### src/rtl/apb_pkg.sv
// Shared types and constants for the APB master arbiter and its round-robin picker.
package apb_pkg;

  localparam int ADDR_W = 8;
  localparam int DATA_W = 32;

  localparam logic [1:0] PORT1 = 2'd0;
  localparam logic [1:0] PORT2 = 2'd1;
  localparam logic [1:0] PORT3 = 2'd2;
  localparam logic [1:0] PORT4 = 2'd3;

  typedef enum logic [1:0] {
    ST_IDLE    = 2'd0,
    ST_ACTIVE  = 2'd1,
    ST_RECOVER = 2'd2
  } state_t;

  typedef struct packed {
    logic              wr;
    logic [1:0]        port;
    logic [ADDR_W-1:0] addr;
    logic [DATA_W-1:0] data;
  } xfer_t;

endpackage

### src/rtl/rr_arbiter.sv
// Combinational round-robin picker: first request at or after the pointer, wrapping.
module rr_arbiter #(
  parameter int NUM_REQ = 4,
  parameter int ID_W    = 2
) (
  input  logic [NUM_REQ-1:0] i_req,
  input  logic [ID_W-1:0]    i_ptr,
  output logic [NUM_REQ-1:0] o_gnt,
  output logic [ID_W-1:0]    o_idx,
  output logic               o_any
);

  localparam int IW = (NUM_REQ > 1) ? $clog2(NUM_REQ) : 1;

  int         w_sum;
  logic [IW-1:0] w_pos;

  always_comb begin
    o_gnt = '0;
    o_idx = '0;
    o_any = 1'b0;
    w_sum = 0;
    w_pos = '0;
    for (int k = 0; k < NUM_REQ; k++) begin
      w_sum = int'(i_ptr) + k;
      if (w_sum >= NUM_REQ) w_sum = w_sum - NUM_REQ;
      w_pos = IW'(w_sum);
      if (!o_any && i_req[w_pos]) begin
        o_any        = 1'b1;
        o_gnt[w_pos] = 1'b1;
        o_idx        = ID_W'(w_pos);
      end
    end
  end

endmodule

### src/rtl/apb_master_arbiter.sv
// Shares one APB slave bridge among NUM_REQ requesters: round-robin grant,
// en/ready sequencing with timeout abort, and a minimum en-low recovery gap.
module apb_master_arbiter
  import apb_pkg::*;
#(
  parameter int NUM_REQ        = 4,
  parameter int ID_W           = 2,
  parameter int TIMEOUT_CYCLES = 16,
  parameter int RECOVER_CYCLES = 1
) (
  input  logic                      clk,
  input  logic                      rst,
  input  logic [NUM_REQ-1:0]        req_valid,
  output logic [NUM_REQ-1:0]        req_ready,
  input  logic [NUM_REQ-1:0]        req_wr,
  input  logic [2*NUM_REQ-1:0]      req_port,
  input  logic [ADDR_W*NUM_REQ-1:0] req_addr,
  input  logic [DATA_W*NUM_REQ-1:0] req_data,
  output logic                      m_en,
  output logic                      m_wr,
  output logic [1:0]                m_sel_port,
  output logic [ADDR_W-1:0]         m_addr,
  output logic [DATA_W-1:0]         m_data,
  input  logic                      m_ready,
  output logic                      done_valid,
  output logic [ID_W-1:0]           done_id,
  output logic                      done_err,
  output logic                      busy
);

  localparam int CNT_MAX = (TIMEOUT_CYCLES > RECOVER_CYCLES) ? TIMEOUT_CYCLES : RECOVER_CYCLES;
  localparam int CNT_W   = $clog2(CNT_MAX + 1);

  state_t           r_state, w_state;
  logic [CNT_W-1:0] r_cnt, w_cnt;
  logic [ID_W-1:0]  r_ptr, w_ptr;
  logic [ID_W-1:0]  r_id, w_id;
  xfer_t            r_xfer, w_xfer;
  logic             r_en, w_en;
  logic             r_dv, w_dv;
  logic [ID_W-1:0]  r_did, w_did;
  logic             r_derr, w_derr;

  logic [NUM_REQ-1:0] w_gnt;
  logic [ID_W-1:0]    w_gidx;
  logic               w_any;
  xfer_t              w_req [NUM_REQ];

  for (genvar gi = 0; gi < NUM_REQ; gi++) begin : g_req
    assign w_req[gi] = {req_wr[gi], req_port[2*gi +: 2],
                        req_addr[ADDR_W*gi +: ADDR_W], req_data[DATA_W*gi +: DATA_W]};
  end

  rr_arbiter #(.NUM_REQ(NUM_REQ), .ID_W(ID_W)) u_arb (
    .i_req (req_valid),
    .i_ptr (r_ptr),
    .o_gnt (w_gnt),
    .o_idx (w_gidx),
    .o_any (w_any)
  );

  always_comb begin
    w_state   = r_state;
    w_cnt     = r_cnt;
    w_ptr     = r_ptr;
    w_id      = r_id;
    w_xfer    = r_xfer;
    w_en      = r_en;
    w_dv      = 1'b0;
    w_did     = r_did;
    w_derr    = r_derr;
    req_ready = '0;
    case (r_state)
      ST_IDLE: begin
        if (w_any) begin
          req_ready = w_gnt;
          w_xfer    = w_req[w_gidx];
          w_en      = 1'b1;
          w_id      = w_gidx;
          w_ptr     = (w_gidx == ID_W'(NUM_REQ-1)) ? '0 : w_gidx + 1'b1;
          w_cnt     = '0;
          w_state   = ST_ACTIVE;
        end
      end
      ST_ACTIVE: begin
        // ready beats timeout when both land on the last allowed cycle
        if (m_ready || (r_cnt == CNT_W'(TIMEOUT_CYCLES-1))) begin
          w_en    = 1'b0;
          w_dv    = 1'b1;
          w_derr  = ~m_ready;
          w_did   = r_id;
          w_cnt   = '0;
          w_state = ST_RECOVER;
        end else begin
          w_cnt = r_cnt + 1'b1;
        end
      end
      ST_RECOVER: begin
        if (r_cnt == CNT_W'(RECOVER_CYCLES-1)) begin
          w_cnt   = '0;
          w_state = ST_IDLE;
        end else begin
          w_cnt = r_cnt + 1'b1;
        end
      end
      default: begin
        w_cnt   = '0;
        w_state = ST_RECOVER;
      end
    endcase
  end

  // Reset lands in RECOVER so a slave stuck mid-transfer can drain first.
  always_ff @(posedge clk) begin
    if (rst) begin
      r_state <= ST_RECOVER;
      r_cnt   <= '0;
      r_ptr   <= '0;
      r_id    <= '0;
      r_xfer  <= '0;
      r_en    <= 1'b0;
      r_dv    <= 1'b0;
      r_did   <= '0;
      r_derr  <= 1'b0;
    end else begin
      r_state <= w_state;
      r_cnt   <= w_cnt;
      r_ptr   <= w_ptr;
      r_id    <= w_id;
      r_xfer  <= w_xfer;
      r_en    <= w_en;
      r_dv    <= w_dv;
      r_did   <= w_did;
      r_derr  <= w_derr;
    end
  end

  assign m_en       = r_en;
  assign m_wr       = r_xfer.wr;
  assign m_sel_port = r_xfer.port;
  assign m_addr     = r_xfer.addr;
  assign m_data     = r_xfer.data;
  assign done_valid = r_dv;
  assign done_id    = r_did;
  assign done_err   = r_derr;
  assign busy       = (r_state != ST_IDLE);

endmodule

### config.mk
export PLATFORM = asap7
export DESIGN_NAME = apb_master_arbiter
export DESIGN_NICKNAME = d
export VERILOG_FILES = /design/src/rtl/apb_pkg.sv /design/src/rtl/rr_arbiter.sv /design/src/rtl/apb_master_arbiter.sv
export SDC_FILE = /design/constraint.sdc
export NUM_CORES = 1
export LEC_CHECK = 0
export BUFFER_PORTS_ARGS = -buffer_cell BUFx3_ASAP7_75t_R
export CAP_MARGIN = 20
export CELL_PAD_IN_SITES_DETAIL_PLACEMENT = 0
export CELL_PAD_IN_SITES_GLOBAL_PLACEMENT = 1
export CORE_MARGIN = 3
export CORE_UTILIZATION = 33
export CORNER = BC
export DETAILED_ROUTE_END_ITERATION = 6
export PLACE_DENSITY = 0.87
export SLEW_MARGIN = 15
export SYNTH_ARGS = -nofsm -noshare
export SYNTH_HDL_FRONTEND = slang
export SYNTH_SLANG_ARGS = --single-unit
### constraint.sdc
# times in ps, capacitances in fF
create_clock -name clk -period 199 [get_ports clk]
set_input_delay 39.8 -clock clk [delete_from_list [all_inputs] [get_ports clk]]
set_output_delay 39.8 -clock clk [all_outputs]
set_load 10 [all_outputs]
==> metrics.cfg, run 1 <==
[setup_path]
crit_path_end_kind=output port
crit_path_start_kind=flip-flop
crit_type=flip-flop to output port
critPathArrivalTime_ps=205
worstPathRequired_ps=159
cp_max_fo=5

[drt]
drc=0
vias_per_cell=7.288
wl_m3_um=962
firstDrtPassIters=4
vias=6472
antenna_left=0
wl_m2_um=865
drtIter0Drc=173
wl_m4_um=502
wirelength_um=2565
wl_per_cell_um=2.889
top_layer_used=M5

[synthesis]
ys_ff_latch=59
dominantRegCellSynth=DFFHQNx1
netlist_area_um2=66.41
synthArstFlopShare_pct=0
synth_nets=693
synth_cell_types=32
avgSynthCellArea_um2=0.1292
seq_area_frac_synth_pct=25.91
yosysWarnings=1
synth_cells=514

[pwr]
power_leakage_uw=0.06265
powerDensity_mw_per_mm2=20020
ir_drop_mv=4.950
power_uw=1962

[grt]
grt_pass1_wl_um=3604
grt_pass1_vias=5992
overflow=0
grt_max_degree=39
grtUsageTotal_pct=7.199

[place]
gp_congestion=0.5605
dp_slack_ps=-9.890
io_buffers=231
dp_hpwl_um=2047

[timing]
period_minus_slack_ps=244.6
worst_pin_slew_ps=63.45
finalMaxSlewViolations=0
rsz0062_at_grt=true
max_freq_mhz=4088
layout_setup_ws_ps=-45.61
min_period_over_period_pct=122.9
final-setup-viol-count=36
relSlewSlack_pct=80.17
fin_worst_skew_ps=2.792
hold_viol=0

[cells_and_area]
final_layout_size_suffix_gt1_share_pct=57.51
antennaDiodeCount=0
nNetsFinal=960
area_growth_pct=47.53
mostFrequentLayoutCell=BUFx3
layout_common_cells=BUFx3, OA211x2, AOI21x1, INVx1, DFFHQNx1

[floorplan]
rows=51
die_h_um=20.19
die_area_um2=407.5
start_util_pct=34.09
core_area_um2=194.8
die_w_um=20.19
pin_count=232

[clock_network]
numCtsBuffers=9
cts.sinks=59
root_buffer=BUFx4
ctsLongestPathBuffers=2
clk_pin_slew_ps=16
tritoncts=built
clkLatencyLatePin_ps=46
cts_max_level=3

[run]
drv_cap=0

[run_status]
status=finished with violations
violations=negative setup slack

[min_path]
hold_path_class=primary input to flip-flop

[registers in the layout, indices dropped and copies added, names as in the netlist]
register    flops
done_err        1
done_id         2
done_valid      1
m_addr          8
m_data         32
m_en            1
m_sel_port      2
m_wr            1
r_cnt           5
r_id            2
r_ptr           2
r_state         2
[power by group]
part,internal (uW),total (uW),switching (uW)
Combinational,494,1040,544
Clock,202,372,171
Sequential,521,551,29.6
[metrics by stage]
stage	instance area (um^2)	hold slack, ps	instances	setup TNS (ps)	util, %
6_report	97.98	9.319	888	-355.0	50.29
2_1_floorplan	66.75	39.07	514	-46.66	-
5_1_grt	97.98	5.727	888	-612.4	50.29
3_5_place_dp	91.40	40.50	850	-140.7	46.92
3_3_place_gp	91.40	40.52	850	-93.79	46.92
4_1_cts	95.25	7.136	876	-173.2	48.89
[Yosys cell counts, types with 5 or more instances]
library cell / count / share of area (%)
OA211x2: 93 / 16
DFFHQNx1: 59 / 26
AO21x1: 52 / 6.8
AOI221x1: 43 / 13
BUFx2: 39 / 4.3
AND3x1: 5 / 0.66
BUFx3: 10 / 1.3
OR3x1: 6 / 0.79
INVx1: 60 / 4.0
AOI21x1: 89 / 16
BUFx6f: 8 / 1.8
NAND2x1: 5 / 0.66
NOR2x1: 9 / 1.2
[worst paths after layout]
check	cells after the start	to	slack [ps]	start
worst max-delay path	6	req_ready[3]	-46	r_ptr[0]$_SDFFE_PP0P_
worst max register to register	9	m_addr[1]$_SDFFE_PP0P_	-11	r_ptr[0]$_SDFFE_PP0P_
worst min register to register	1	done_err$_SDFFE_PP0P_	41	done_err$_SDFFE_PP0P_
worst min-delay path	3	m_data[23]$_SDFFE_PP0P_	9	req_data[23]
[metal layers]
metal / GRT usage [%] / vias to the layer above
M1: - / 2447
M2: 14.31 / 3443
M3: 11.24 / 464
M4: 6.125 / 118
M5: 4.404 / 0
M6: 0 / 0
M7: 0 / -
[cells by family after synthesis]
family | synth area share, %
simple gates | 6.059
buf+inv | 13.06
flops | 25.91
xor+xnor | 1.229
compound gates | 53.74
[critical path, stage by stage, from the launching register on]
cell      delay (ps)
DFFHQNx2          50
NAND2x1           13
OA211x2           25
BUFx6f            14
OA21x2            16
AND3x2            21
BUFx6f            16
[timing repair]
action                     4_1_cts  5_1_grt
pin swaps                        8        7
cloned                           3        7
resized for setup               33       25
setup endpoints to repair       41       49
setup buffers                   10        8
hold buffers                     0        0
[layout make-up]
cell class                      count  area, um^2
Tap cell                          102       2.974
Multi-Input combinational cell    332       40.66
Sequential cell                    59       17.23
Fill cell                        1009       96.84
Inverter                           62       2.770
Timing Repair Buffer              317       32.57
Clock buffer                       16       1.764
(Power assumes the default switching activity.)
==> run 2, diff against run 1 <==
--- a/config.mk
+++ b/config.mk
@@ -14,7 +14,9 @@
 export CORNER = BC
 export DETAILED_ROUTE_END_ITERATION = 6
-export PLACE_DENSITY = 0.87
+export PLACE_DENSITY = 0.89
 export SLEW_MARGIN = 15
 export SYNTH_ARGS = -nofsm -noshare
 export SYNTH_HDL_FRONTEND = slang
+export SYNTH_HIERARCHICAL = 1
+export SYNTH_MINIMUM_KEEP_SIZE = 0
 export SYNTH_SLANG_ARGS = --single-unit
==> constraint.sdc (replaced) <==
# times in ps, capacitances in fF
create_clock -name clk -period 199 [get_ports clk]
set_input_delay 39.8 -clock clk [delete_from_list [all_inputs] [get_ports clk]]
set_output_delay 39.8 -clock clk [all_outputs]
set_load 5 [all_outputs]
==> metrics.cfg, run 2 <==
[clock_network]
cts_max_level=3  ; unchanged
numCtsBuffers=9  ; unchanged
cts.sinks=59  ; unchanged
ctsLongestPathBuffers=2  ; unchanged
clkLatencyLatePin_ps=47  ; about the same
tritoncts=built
root_buffer=BUFx4
clk_pin_slew_ps=18  ; +3 ps

[cells_and_area]
final_layout_size_suffix_gt1_share_pct=57.89  ; +0.39 points
mostFrequentLayoutCell=BUFx3
area_growth_pct=49.42
antennaDiodeCount=0  ; unchanged
nNetsFinal=1048  ; +9.2%
utilization_pct=50.91  ; +0.62 points
final_cell_area_um2=99.19  ; +1.2%
largest_register_ffs=32  ; unchanged
layout_common_cells=BUFx3, INVx1, OA211x2, DFFHQNx1, NAND2x1

[synthesis]
synth_cells=598  ; +16%
avgSynthCellArea_um2=0.1110  ; -14%
synth_comb_area_leader=compound AO/OA/AOI/OAI gates
netlist_area_um2=66.38  ; about the same
synth_most_common_cell=INVx1
ys_top_cells_by_area=DFFHQNx1, OA211x2, AND2x2
synth_cell_types=35  ; +9.4%
synth_nets=777  ; +12%
synth_xor_area_share_pct=0.4832  ; -0.75 points
synthAdderAreaFrac_pct=0  ; unchanged
dominantRegCellSynth=DFFHQNx1
yosysWarnings=33  ; +32
synthArstFlopShare_pct=0  ; unchanged
seq_area_frac_synth_pct=25.92  ; about the same
ys_ff_latch=59  ; unchanged
synth_top_area_cell=DFFHQNx1
synth_compound_area_share_pct=36.81  ; -17 points
synthTopCellsByCount=INVx1, OA211x2, AND2x2
synth_top_area_share_pct=25.92  ; about the same
synthSimpleGateAreaFrac_pct=22.95  ; +17 points

[grt]
overflow=0  ; unchanged
grtUsageTotal_pct=6.949  ; -0.25 points
grt_max_degree=29  ; -26%
grt_pass1_wl_um=3458  ; -4.1%
grt_pass1_vias=6026  ; +0.57%

[timing]
hold_viol=0  ; unchanged
rsz0062_at_grt=true
layout_setup_ws_ps=-35.90  ; +9.712 ps
final-setup-viol-count=51  ; +42%
fin_setup_tns_ps=-1435  ; -1080 ps
period_minus_slack_ps=234.9  ; -9.712 ps
max_freq_mhz=4257  ; +4.1%
worst_pin_slew_ps=51.76  ; -11.69 ps
min_period_over_period_pct=118.0  ; -4.9 points
fin_worst_skew_ps=2.898  ; +0.1064 ps
relSlewSlack_pct=83.83  ; +3.7 points
finalMaxSlewViolations=0  ; unchanged

[run_status]
status=finished with violations
violations=negative setup slack

[drt]
wl_m2_um=752  ; -13%
vias=6266  ; -3.2%
wirelength_um=2404  ; -6.3%
antenna_left=0  ; unchanged
wl_m4_um=405  ; -19%
drtIter0Drc=126  ; -27%
vias_per_cell=6.420  ; -12%
wl_per_cell_um=2.463  ; -15%
drc=0  ; unchanged
wl_m3_um=896  ; -6.9%
firstDrtPassIters=4  ; unchanged

[setup_path]
crit_buf_inv=6  ; +4
slowest_delay_ps=36  ; -15 ps
crit_path_start_kind=flip-flop
ff2ff_setup_slack_ps=-36  ; -25 ps
worstPathRequired_ps=239  ; +80 ps
crit_path_end_kind=flip-flop
path_depth=12  ; +6
crit_type=flip-flop to flip-flop
ff2ff_path_depth=12  ; +3
cp_max_fo=6  ; +1
slowest_stage=DFFHQNx1
crit_start=r_ptr[1]$_SDFFE_PP0P_
rr_startpoint=r_ptr[1]$_SDFFE_PP0P_
critPathArrivalTime_ps=275  ; +70 ps
r2r-end=m_data[27]$_SDFFE_PP0P_
critical-path-top-delay-family=compound AO/OA/AOI/OAI gates
crit_top_cell=BUFx3
crit_chain=INVx1, BUFx6f, BUFx3, AO21x1, AO21x1, AOI22x1, BUFx3, BUFx3, BUFx3, OA211x2, OAI21x1, OA211x2

[floorplan]
start_util_pct=34.07  ; about the same
die_area_um2=407.4  ; about the same
die_w_um=20.18  ; about the same
pin_count=232  ; unchanged
die_h_um=20.18  ; about the same
core_area_um2=194.8  ; unchanged
rows=51  ; unchanged

[pwr]
ir_drop_mv=6.727  ; +36%
power_leakage_uw=0.06811  ; +8.7%
powerDensity_mw_per_mm2=23390  ; +17%
power_uw=2320  ; +18%

[min_path]
hp-start=rst
min_to=m_en$_SDFFE_PP0P_
holdPathStages=2  ; -1
hold_path_class=primary input to flip-flop

[place]
place_area_um2=91.99  ; +0.64%
dp_hpwl_um=1942  ; -5.1%
io_buffers=231  ; unchanged
gp_congestion=0.5659  ; +0.96%
dp_slack_ps=-26.76  ; -16.87 ps

[run]
drv_cap=0  ; unchanged

==> run 2: cell count changes after synthesis, moves of 9 or more <==
cell,before,now
OA211x2,93,84
INVx1,60,115
AOI221x1,43,1
AOI21x1,89,6
NAND2x1,5,56
OAI21x1,2,28
AND3x1,5,21
NOR2x1,9,19
BUFx2,39,29
OA31x2,0,18
AND2x2,2,60
==> run 2: metal layers <==
| metal | track usage (%) | part of all wire, % | up-vias |
|---|---|---|---|
| M7 | 0 | 0.17 | - |
| M6 | 0 | 0 | 2 |
| M5 | 6.015 | 14 | 2 |
| M4 | 5.945 | 17 | 171 |
| M3 | 10.89 | 37 | 420 |
| M2 | 12.21 | 31 | 3136 |
| M1 | - | - | 2535 |
==> run 2: stage by stage <==
step / cells / hold WS, ps
final: 976 / 6.337
after global placement: 940 / 39.04
after global routing: 976 / 2.703
after floorplan: 598 / 37.92
after detailed placement: 940 / 39.65
after CTS: 975 / 0.6598
==> run 2: kinds of logic after synthesis <==
family          count (synthesis)
compound gates                203
simple gates                  171
buf+inv                       163
flops                          59
xor+xnor                        2
==> run 2: repair_timing <==
item                       CTS  global route
resized for setup           52             2
hold buffers                 0             1
setup endpoints to repair   50            51
hold endpoints to repair     0             1
pin swaps                   16             5
setup buffers                7             0
gates cloned                13             0
==> run 2: final cells by class <==
type | instances | area, um^2
timing repair buffer | 303 | 29.10
sequential | 59 | 17.20
inverter | 117 | 5.293
multi-input combinational | 379 | 41.29
clock buffer | 14 | 2.901
fill | 999 | 95.63
clock inverter | 2 | 0.4228
tap | 102 | 2.974
==> run 2: worst max path at each step <==
stage	to	slack (ps)
3_5_place_dp	m_data[25]$_SDFFE_PP0P_	-27
4_1_cts	req_ready[0]	-37
2_1_floorplan	m_data[4]$_SDFFE_PP0P_	-23
3_3_place_gp	m_data[22]$_SDFFE_PP0P_	-26
6_report	m_data[27]$_SDFFE_PP0P_	-36
5_1_grt	req_ready[0]	-42
==> run 2: report_power, final <==
| part | internal [uW] | switching [uW] |
|---|---|---|
| combinational | 606 | 524 |
| sequential | 540 | 27.2 |
| clock | 416 | 206 |
==> run 3, diff against run 2 <==
- CAP_MARGIN: 20 -> default
- CORE_MARGIN: 3 -> default
- CTS_CLUSTER_DIAMETER: default -> 30
==> metrics.cfg, run 3 (same netlist as run 2, synthesis figures left out) <==
[pwr]
p_sw_uw=715.4  ; -5.5%
seq_power_share_pct=28.2  ; +3.7 points
powerDensity_mw_per_mm2=21250  ; -9.2%
power_leakage_uw=0.06411  ; -5.9%
pwr-share-comb_pct=52.9  ; +4.2 points
ir_drop_mv=4.366  ; -35%
p_int_uw=1312  ; -16%
power_frac_clock_pct=18.9  ; -7.9 points
swShare_pct=35.29  ; +2.7 points

[cells_and_area]
nNetsFinal=1029  ; -1.8%
layout_common_cells=BUFx3, INVx1, OA211x2, DFFHQNx1, AND2x2
antennaDiodeCount=0  ; unchanged
mostFrequentLayoutCell=BUFx3
area_growth_pct=43.75
num-fill-cells=1031  ; +3.2%
largest_register_ffs=32  ; unchanged
final_layout_size_suffix_gt1_share_pct=56.96  ; -0.94 points

[timing]
max_freq_mhz=4229  ; -0.65%
worst_pin_slew_ps=58.00  ; +6.248 ps
final-setup-viol-count=50  ; -2.0%
finalMaxSlewViolations=0  ; unchanged
period_minus_slack_ps=236.4  ; +1.534 ps
hold_viol=0  ; unchanged
rsz0062_at_grt=true
hold_ws_ps=4.950  ; -1.386 ps
fin_worst_skew_ps=3.899  ; +1.001 ps
relSlewSlack_pct=81.87  ; -2.0 points
layout_setup_ws_ps=-37.44  ; -1.534 ps
min_period_over_period_pct=118.8  ; +0.77 points

[setup_path]
crit_path_end_kind=flip-flop
ff2ff_setup_slack_ps=-37  ; -2 ps
cp_max_fo=17  ; +11
crit_type=flip-flop to flip-flop
critical-path-top-delay-family=buffers and inverters
slowest_stage=DFFHQNx1
crit_buf_inv=5  ; -1
crit_path_start_kind=flip-flop
crit_top_cell=BUFx6f
crit_chain=INVx1, BUFx3, BUFx6f, AO221x1, AOI22x1, BUFx6f, BUFx12f, AND2x2, AO21x1, AND3x1, OA31x2
worstPathRequired_ps=239  ; about the same
slowest_delay_ps=37  ; about the same
critPathArrivalTime_ps=277  ; about the same

[clock_network]
tritoncts=built
cts_hold_buf=0  ; unchanged
cts.sinks=59  ; unchanged
ctsLongestPathBuffers=2  ; unchanged
numCtsBuffers=9  ; unchanged
root_buffer=BUFx4
clkLatencyLatePin_ps=48  ; about the same
cts_max_level=3  ; unchanged
clk_pin_slew_ps=16  ; -2 ps

[run]
drv_cap=0  ; unchanged

[drt]
vias=6126  ; -2.2%
drc=0  ; unchanged
vias_per_cell=6.388  ; -0.50%
drtIter0Drc=124  ; -1.6%
wirelength_um=1895  ; -21%
wl_per_cell_um=1.976  ; -20%
firstDrtPassIters=4  ; unchanged
antenna_left=0  ; unchanged

[floorplan]
die_area_um2=261.9  ; -36%
core_area_um2=198.6  ; +2.0%
die_h_um=16.18  ; -20%
die_w_um=16.18  ; -20%
rows=52  ; +2.0%
start_util_pct=33.42  ; -0.66 points
pin_count=232  ; unchanged

[grt]
grtUsageTotal_pct=8.750  ; +1.8 points
grt_max_degree=34  ; +17%
grt_pass1_vias=5898  ; -2.1%
grt_pass1_wl_um=2920  ; -16%
overflow=0  ; unchanged

[place]
gp_congestion=0.5630  ; -0.51%
io_buffers=231  ; unchanged
dp_hpwl_um=1449  ; -25%
dp_slack_ps=-27.85  ; -1.093 ps

[run_status]
status=finished with violations
violations=negative setup slack

[min_path]
hold_path_class=primary input to flip-flop

==> run 3: cell types whose count changed in the layout (fill, tap and decap cells not counted), moves of 2 or more <==
cell     change
BUFx24       -4
AND2x4       -9
AND2x2       +9
BUFx4f       +3
BUFx3       -10
BUFx12f      +5
INVx3        +2
BUFx4        +3
BUFx6f      -17
==> run 3: repair_timing <==
item                                   CTS  global route
endpoints found under the hold margin    0             0
cloned                                   8             1
setup endpoints to repair               50            51
pin swaps                                9             3
setup buffers                            3             0
gates resized for setup                 37             3
==> run 3: through the flow <==
step,util [%],std cells,total power [uW],TNS [ps],instance area [um^2]
global route,48.04,959,2092,-1937,95.43
global placement,45.69,932,1585,-1090,90.76
finish,48.04,959,2027,-1658,95.43
CTS,47.96,959,2034,-1510,95.27
floorplan,-,598,1330,-1042,67.55
detailed placement,45.69,932,1588,-1128,90.76
==> run 3: final timing paths <==
kind | start | end | cells past startpoint
setup reg to reg | r_ptr[1]$_SDFFE_PP0P_ | m_data[31]$_SDFFE_PP0P_ | 11
hold reg to reg | done_err$_SDFFE_PP0P_ | done_err$_SDFFE_PP0P_ | 1
hold / removal | m_ready | done_err$_SDFFE_PP0P_ | 2
setup / recovery | r_ptr[1]$_SDFFE_PP0P_ | m_data[31]$_SDFFE_PP0P_ | 11
==> run 3: metal layers <==
metal  vias up  global-route usage (%)  wire length (um)
M1        2496                       -                 -
M2        3077                   18.34               691
M3         410                   15.40               789
M4         143                   4.154               229
M5           0                   5.523               184
M6           0                       0                 0
M7           -                       0                 0
==> run 3: power groups by stage <==
stage / clock network [uW] / logic (uW) / registers, uW
after floorplan: 0 / 745 / 585
after global placement: 0 / 999 / 586
after detailed placement: 0 / 1000 / 587
after CTS: 387 / 1070 / 572
after global routing: 403 / 1110 / 574
final: 384 / 1070 / 572
==> run 3: cell type report <==
| cell class | instances | area, um^2 | share of cell area, % |
|---|---|---|---|
| inverters | 117 | 5.263 | 5.516 |
| multi-input cells | 378 | 40.59 | 42.54 |
| flip-flops and latches | 59 | 17.22 | 18.04 |
| clock inverters | 3 | 0.2187 | 0.2292 |
| well taps | 104 | 3.033 | 3.178 |
| repair buffers | 285 | 27.53 | 28.85 |
| clock buffers | 13 | 1.575 | 1.650 |
